## config.mk

```make
export PLATFORM = ihp-sg13g2
export DESIGN_NAME = sine_sdm_gen
export DESIGN_NICKNAME = d
export VERILOG_FILES = /design/src/rtl/sdm_pkg.sv /design/src/rtl/sine_rom.sv /design/src/rtl/sine_sdm_gen.sv
export SDC_FILE = /design/constraint.sdc
export NUM_CORES = 1
export LEC_CHECK = 0
export BUFFER_PORTS_ARGS = -buffer_cell sg13g2_buf_2
export CORE_MARGIN = 24
export CORE_UTILIZATION = 65
export CTS_BUF_LIST = sg13g2_buf_16
export CTS_CLUSTER_DIAMETER = 120
export DETAILED_ROUTE_END_ITERATION = 10
export GPL_TIMING_DRIVEN = 0
export PLACE_DENSITY_LB_ADDON = 0.2
export SETUP_SLACK_MARGIN = 0.5
export SLEW_MARGIN = 20
export SYNTH_ARGS = -nofsm -noshare
export SYNTH_HDL_FRONTEND = slang
export SYNTH_SLANG_ARGS = --single-unit
```

## constraint.sdc

```tcl
create_clock -name i_clk -period 7 [get_ports i_clk]
set_input_delay 0.35 -clock i_clk [delete_from_list [all_inputs] [get_ports i_clk]]
set_output_delay 0.35 -clock i_clk [all_outputs]
set_load 0.05 [all_outputs]
```

## src/rtl/sdm_pkg.sv

```systemverilog
// sdm_pkg: shared types, reset values and the
// elaboration-time sine table generator.
package sdm_pkg;

   typedef enum logic {
      SDM_ORDER1 = 1'b0,
      SDM_ORDER2 = 1'b1
   } sdm_order_e;

   localparam logic RST_OUT   = 1'b0;
   localparam logic RST_TRIG  = 1'b0;
   localparam logic RST_READY = 1'b1;

   // Offset-binary zero of a dw-bit sample.
   function automatic int midscale(int dw);
      return 1 << (dw - 1);
   endfunction

   // Entry k of a full-wave table: round(A + A*sin(2*pi*k/n)),
   // A = M - 0.5. Folded to the first quadrant so the
   // zero crossings are exact and round up to M.
   function automatic int sine_val(int k, int aw, int dw);
      real pi;
      real x;
      real term;
      real s;
      real a;
      int  n;
      int  r;
      pi = 3.141592653589793;
      n  = 1 << aw;
      r  = k % (n / 2);
      if (r > n / 4) r = n / 2 - r;
      x    = 2.0 * pi * real'(r) / real'(n);
      term = x;
      s    = x;
      for (int i = 1; i < 9; i++) begin
         term = -term * x * x / real'((2 * i) * (2 * i + 1));
         s    = s + term;
      end
      if ((k % n) >= n / 2) s = -s;
      a = real'(midscale(dw)) - 0.5;
      r = $rtoi(a + a * s + 0.5);
      if (r < 0) r = 0;
      if (r > (1 << dw) - 1) r = (1 << dw) - 1;
      return r;
   endfunction

endpackage

```

## src/rtl/sine_rom.sv

```systemverilog
// sine_rom: registered synchronous-read sine table,
// contents built at elaboration from sdm_pkg.
import sdm_pkg::*;

module sine_rom #(
   parameter int LUT_AW = 6,
   parameter int DW     = 8
) (
   input  logic              i_clk,
   input  logic              i_rst_n,
   input  logic              i_en,
   input  logic [LUT_AW-1:0] i_addr,
   output logic [DW-1:0]     o_data
);

   localparam int N = 1 << LUT_AW;
   localparam logic [DW-1:0] MID = DW'(midscale(DW));

   logic [DW-1:0] rom [N];
   logic [DW-1:0] data_q;

   for (genvar g = 0; g < N; g++) begin : g_rom
      assign rom[g] = DW'(sine_val(g, LUT_AW, DW));
   end

   // Read register; rests at midscale so a fresh block is silent.
   always_ff @(posedge i_clk or negedge i_rst_n) begin
      if (!i_rst_n) begin
         data_q <= MID;
      end else if (i_en) begin
         data_q <= rom[i_addr];
      end
   end

   assign o_data = data_q;

endmodule

```

## src/rtl/sine_sdm_gen.sv

```systemverilog
// sine_sdm_gen: DDS sine source with amplitude scaling
// feeding a 1st/2nd order delta-sigma modulator.
import sdm_pkg::*;

module sine_sdm_gen #(
   parameter int ACC_WIDTH = 24,
   parameter int LUT_AW    = 6,
   parameter int DW        = 8,
   parameter int AMP_WIDTH = 8,
   parameter int ORDER     = 1
) (
   input  logic                 i_clk,
   input  logic                 i_rst_n,
   input  logic                 i_en,
   input  logic [ACC_WIDTH-1:0] i_ftw,
   input  logic                 i_ftw_valid,
   output logic                 o_ftw_ready,
   input  logic [AMP_WIDTH-1:0] i_amp,
   output logic                 o_out,
   output logic                 o_trig,
   output logic [DW-1:0]        o_sample
);

   localparam int IW = DW + 4;
   localparam int EW = IW + 2;
   localparam int PW = DW + AMP_WIDTH + 2;
   localparam sdm_order_e ORD =
      (ORDER == 2) ? SDM_ORDER2 : SDM_ORDER1;
   localparam logic [DW-1:0] MID = DW'(midscale(DW));
   localparam logic signed [EW-1:0] MID_E = EW'(MID);
   localparam logic signed [IW-1:0] IMAX =
      {1'b0, {(IW-1){1'b1}}};
   localparam logic signed [IW-1:0] IMIN =
      {1'b1, {(IW-1){1'b0}}};

   if (ORDER != 1 && ORDER != 2) begin : g_bad_order
      $error("sine_sdm_gen: ORDER must be 1 or 2");
   end

   logic [ACC_WIDTH-1:0] phase_q, act_q, pend_q;
   logic                 rdy_q;
   logic                 wrap_q, w1_q, w2_q, trig_q;
   logic [DW-1:0]        smp_q, smp_d, rom_q;
   logic                 out_q, out_d;
   logic signed [IW-1:0] i1_q, i1_d, i2_q, i2_d;

   logic [ACC_WIDTH:0]   sum;
   logic                 copy;
   logic signed [DW:0]   dev;
   logic signed [PW-1:0] dev_x, amp_x, prod;
   logic signed [EW-1:0] xs_e, fb_e, a1, a2;

   function automatic logic signed [IW-1:0] sat(
      input logic signed [EW-1:0] v
   );
      if (v > EW'(IMAX)) return IMAX;
      if (v < EW'(IMIN)) return IMIN;
      return IW'(v);
   endfunction

   assign sum  = {1'b0, phase_q} + {1'b0, act_q};
   assign copy = ~rdy_q & (~i_en | sum[ACC_WIDTH]);

   sine_rom #(
      .LUT_AW (LUT_AW),
      .DW     (DW)
   ) u_rom (
      .i_clk   (i_clk),
      .i_rst_n (i_rst_n),
      .i_en    (i_en),
      .i_addr  (phase_q[ACC_WIDTH-1 -: LUT_AW]),
      .o_data  (rom_q)
   );

   // Amplitude scaler and modulator next-state.
   always_comb begin
      dev   = $signed({1'b0, rom_q}) - $signed({1'b0, MID});
      dev_x = PW'(dev);
      amp_x = PW'({1'b0, i_amp});
      prod  = dev_x * amp_x;
      smp_d = MID + DW'(prod >>> AMP_WIDTH);
      xs_e  = EW'(smp_q) - MID_E;
      fb_e  = out_q ? MID_E : -MID_E;
      a1    = EW'(i1_q) + xs_e - fb_e;
      i1_d  = sat(a1);
      a2    = EW'(i2_q) + EW'(i1_d) - fb_e;
      i2_d  = sat(a2);
      out_d = (ORD == SDM_ORDER2) ? ~i2_d[IW-1] : ~i1_d[IW-1];
   end

   // Phase, scaled sample and modulator advance only when enabled.
   always_ff @(posedge i_clk or negedge i_rst_n) begin
      if (!i_rst_n) begin
         phase_q <= '0;
         wrap_q  <= 1'b0;
         w1_q    <= 1'b0;
         w2_q    <= 1'b0;
         trig_q  <= RST_TRIG;
         smp_q   <= MID;
         out_q   <= RST_OUT;
         i1_q    <= '0;
         i2_q    <= '0;
      end else if (i_en) begin
         phase_q <= sum[ACC_WIDTH-1:0];
         wrap_q  <= sum[ACC_WIDTH];
         w1_q    <= wrap_q;
         w2_q    <= w1_q;
         trig_q  <= w2_q;
         smp_q   <= smp_d;
         out_q   <= out_d;
         i1_q    <= i1_d;
         i2_q    <= i2_d;
      end
   end

   // FTW handshake: one pending word, swapped in at phase wrap.
   always_ff @(posedge i_clk or negedge i_rst_n) begin
      if (!i_rst_n) begin
         rdy_q  <= RST_READY;
         pend_q <= '0;
         act_q  <= '0;
      end else if (copy) begin
         act_q  <= pend_q;
         rdy_q  <= 1'b1;
      end else if (i_ftw_valid && rdy_q) begin
         pend_q <= i_ftw;
         rdy_q  <= 1'b0;
      end
   end

   assign o_ftw_ready = rdy_q;
   assign o_out       = out_q;
   assign o_trig      = trig_q & i_en;
   assign o_sample    = smp_q;

endmodule
```

==> run_results.csv <==
group,metric,value,unit
critical_path,cpPeakStageDelay,0.26,ns
layout,multiInputGateArea,0.0106,sq mm
hold_path,hp-class,"reg2reg",
sta,fin_tns_setup,0,ns
clocking,path_clk_slew,0.03,ns
critical_path,ff2ff_path_depth,17,
clocking,cts_setup_buffers,0,
critical_path,criticalPathCategory,"reg2reg",
sta,maxSlewHeadroom,84.6,%
synthesis,synth.most_common_cell,"nand2_1",
detailed_routing,first_iter_violations,561,
detailed_routing,ant_nets,0,
grt,grt-ovfl-total,0,
sta,drv_fanout,1,
floorplan,die_h,210,um
grt,grt_pass1_vias,8741,
synthesis,yosys.area.top_type,"dfrbpq_1",
sta,fin_crit_sh,44.6,%
floorplan,start_util,66.5,%
synthesis,synth_cell_type_count,36,
sta,finalHoldViolations,0,
detailed_routing,routed_wirelength,34800,um
clocking,cts_buffer_depth,2,
placement,place.gp.congestion,0.492,
clocking,clock_latency,0.23,ns
grt,track_usage,10.3,%
job,cap_violations,0,
clocking,cts_tree,"done",
synthesis,synth_top_area_share,30.3,%
sta,fin_worst_skew,0.0203,ns
critical_path,critPathLaunchType,"flip-flop",
synthesis,ys_seq_area_share,30.3,%
placement,dp_hpwl,27200,um
synthesis,syn-num-nets,1307,
floorplan,row_count,42,
critical_path,crit_required,7.10,ns
detailed_routing,wl_metal2,18400,um
floorplan,dieArea,0.0442,sq mm
synthesis,syn-cell-area,0.0171,sq mm
layout,seq_area,0.00519,sq mm
floorplan,num_io_pins,47,
sta,rsz0062_at_grt,"false",
layout,drive_gt1_share,7.14,%
clocking,cts_sinks,106,
clocking,cts_hold_buf,0,
grt,antenna_found_initial,0,
critical_path,cp_data_arrival_time,3.22,ns
detailed_routing,dr_wl_metal4,2550,um
outcome,violations,"max-fanout violations",
layout,area_growth,10.2,%
critical_path,cp-endpoint,"act_q[13]$_DFFE_PN0P_",
critical_path,r2r-end,"act_q[13]$_DFFE_PN0P_",
layout,finish.net_count,1447,
detailed_routing,route.detailed.drc,0,
synthesis,synth_ff_type,"dfrbpq_1",
sta,worst_pin_slew,0.386,ns
synthesis,ys_top_cells_by_count,"nand2_1 (167), o21ai_1 (143), xnor2_1 (107)",
outcome,outcome,"finished with violations",
critical_path,crit_chain,"a21o_1 -> a221oi_1 -> o21ai_1 -> a221oi_1 -> o21ai_1 -> nand4_1 -> and4_1 -> a21oi_1 -> a21oi_1 -> o21ai_1 -> a21oi_1 -> nor2_1 -> buf_2 -> buf_1 -> buf_2 -> buf_1 -> mux2_1",
critical_path,r2r_start,"act_q[0]$_DFFE_PN0P_",
detailed_routing,viasPerCell,6.63,
critical_path,slowest_stage,"o21ai_1",
clocking,numCtsBuffers,17,
sta,slew_violations,0,
detailed_routing,num_vias,9379,
synthesis,ys_top_cells_by_area,"dfrbpq_1 (30%), xnor2_1 (9.1%), o21ai_1 (7.6%)",
floorplan,die_x,210,um
critical_path,r2r_slack,3.88,ns
synthesis,synth_cells,1271,
critical_path,worstPathMaxFanout,8,
placement,numPortBuffers,40,
floorplan,nWellTaps,0,
synthesis,avgSynthCellArea,13.5,sq um
detailed_routing,firstDrtPassIters,4,
critical_path,crit_start,"act_q[0]$_DFFE_PN0P_",
grt,grt_max_degree,17,
layout,fillers,1183,
sta,setup_viol,0,
sta,period_minus_slack,3.12,ns
floorplan,core_area,0.0258,sq mm
clocking,cts_resized,0,
clocking,cts_root_buf,"buf_16",
critical_path,crit_path_end_kind,"flip-flop",
layout,antennaDiodeCount,0,
sta,timing.fmax,321,MHz
synthesis,ys_ff_latch,106,
grt,grt_pass1_wl,55800,um
detailed_routing,dr_wl_metal3,13800,um
detailed_routing,wl_per_cell,24.6,um
synthesis,yosysWarnings,1,
clocking,htree_levels,4,
[worst min path at each step]
stage / startpoint / end / depth (start not counted)
global placement: phase_q[7]$_DFFE_PN0P_ / phase_q[7]$_DFFE_PN0P_ / 1
CTS: i_ftw[19] / pend_q[19]$_DFFE_PN0P_ / 2
finish: pend_q[6]$_DFFE_PN0P_ / act_q[6]$_DFFE_PN0P_ / 2
detailed placement: pend_q[6]$_DFFE_PN0P_ / act_q[6]$_DFFE_PN0P_ / 2
global route: i_ftw[4] / pend_q[4]$_DFFE_PN0P_ / 2
floorplan: phase_q[7]$_DFFE_PN0P_ / phase_q[7]$_DFFE_PN0P_ / 1
[cell families (layout without fill, tap and decap cells)]
family	Yosys count	in the layout	synth area share, %
and+or+nand+nor	487	487	24.2
AOI/OAI and AO/OA	308	308	18.0
buffers and inverters	152	296	7.58
xor gates and xnor gates	151	151	12.8
DFF	106	106	30.3
muxes	67	67	7.10
[metrics by stage]
stage / cells / cell area, sq um / util, % / hold WS, ns / worst slack [ns]
after global routing: 1415 / 18900 / 73.3 / 0.285 / 3.62
final: 1415 / 18900 / 73.3 / 0.288 / 3.88
after detailed placement: 1392 / 18100 / 70.2 / 0.282 / 3.73
after floorplan: 1271 / 17100 / - / 0.260 / 4.62
after CTS: 1415 / 18900 / 73.3 / 0.290 / 3.92
after global placement: 1311 / 17500 / 67.9 / 0.272 / 4.24
[flip-flops by register name (all words and copies together) (netlist names)]
name and flops:
phase_q 24, wrap_q 1, o_sample 8, pend_q 24, trig_q 1, w2_q 1
o_ftw_ready 1, act_q 24, w1_q 1, u_rom.o_data 8, i1_q 12, o_out 1
[placed cells by master, fill, tap and decap left out, drive strengths merged, types with 27 or more instances in the layout]
cell	instances
nor2	105
o21ai	143
nand2	172
buf	247
nor3	28
mux2	67
and2	27
dfrbpq	106
inv	49
nand3	34
a21oi	88
xor2	44
a22oi	28
xnor2	107
[cell type report]
type / instances / share of cell area, %
Timing Repair Buffer: 121 / 5.04
Clock buffer: 17 / 4.08
Multi-Input combinational cell: 1013 / 56.3
Inverter: 43 / 1.24
Clock inverter: 6 / 0.173
Buffer: 109 / 5.63
Sequential cell: 106 / 27.5
[metal layers]
| metal | global-route usage (%) | share of wire [%] | vias up |
|---|---|---|---|
| Metal5 | 0 | 0.032 | - |
| Metal4 | 0.699 | 7.3 | 3 |
| Metal3 | 14.7 | 40 | 429 |
| Metal2 | 27.5 | 53 | 4240 |
| Metal1 | - | - | 4707 |
[critical path, delay by kind of cell, from the launching register on]
kind	cells	cell delay, ns
flip-flops	1	0.22
buffers and inverters	4	0.72
AND/OR/NAND/NOR	3	0.41
multiplexers	1	0.23
AO/OA/AOI/OAI	9	1.40
Power is left out: the tool's default activity adds up to more than one toggle a clock period on the data nets, which glitch-free logic cannot reach.
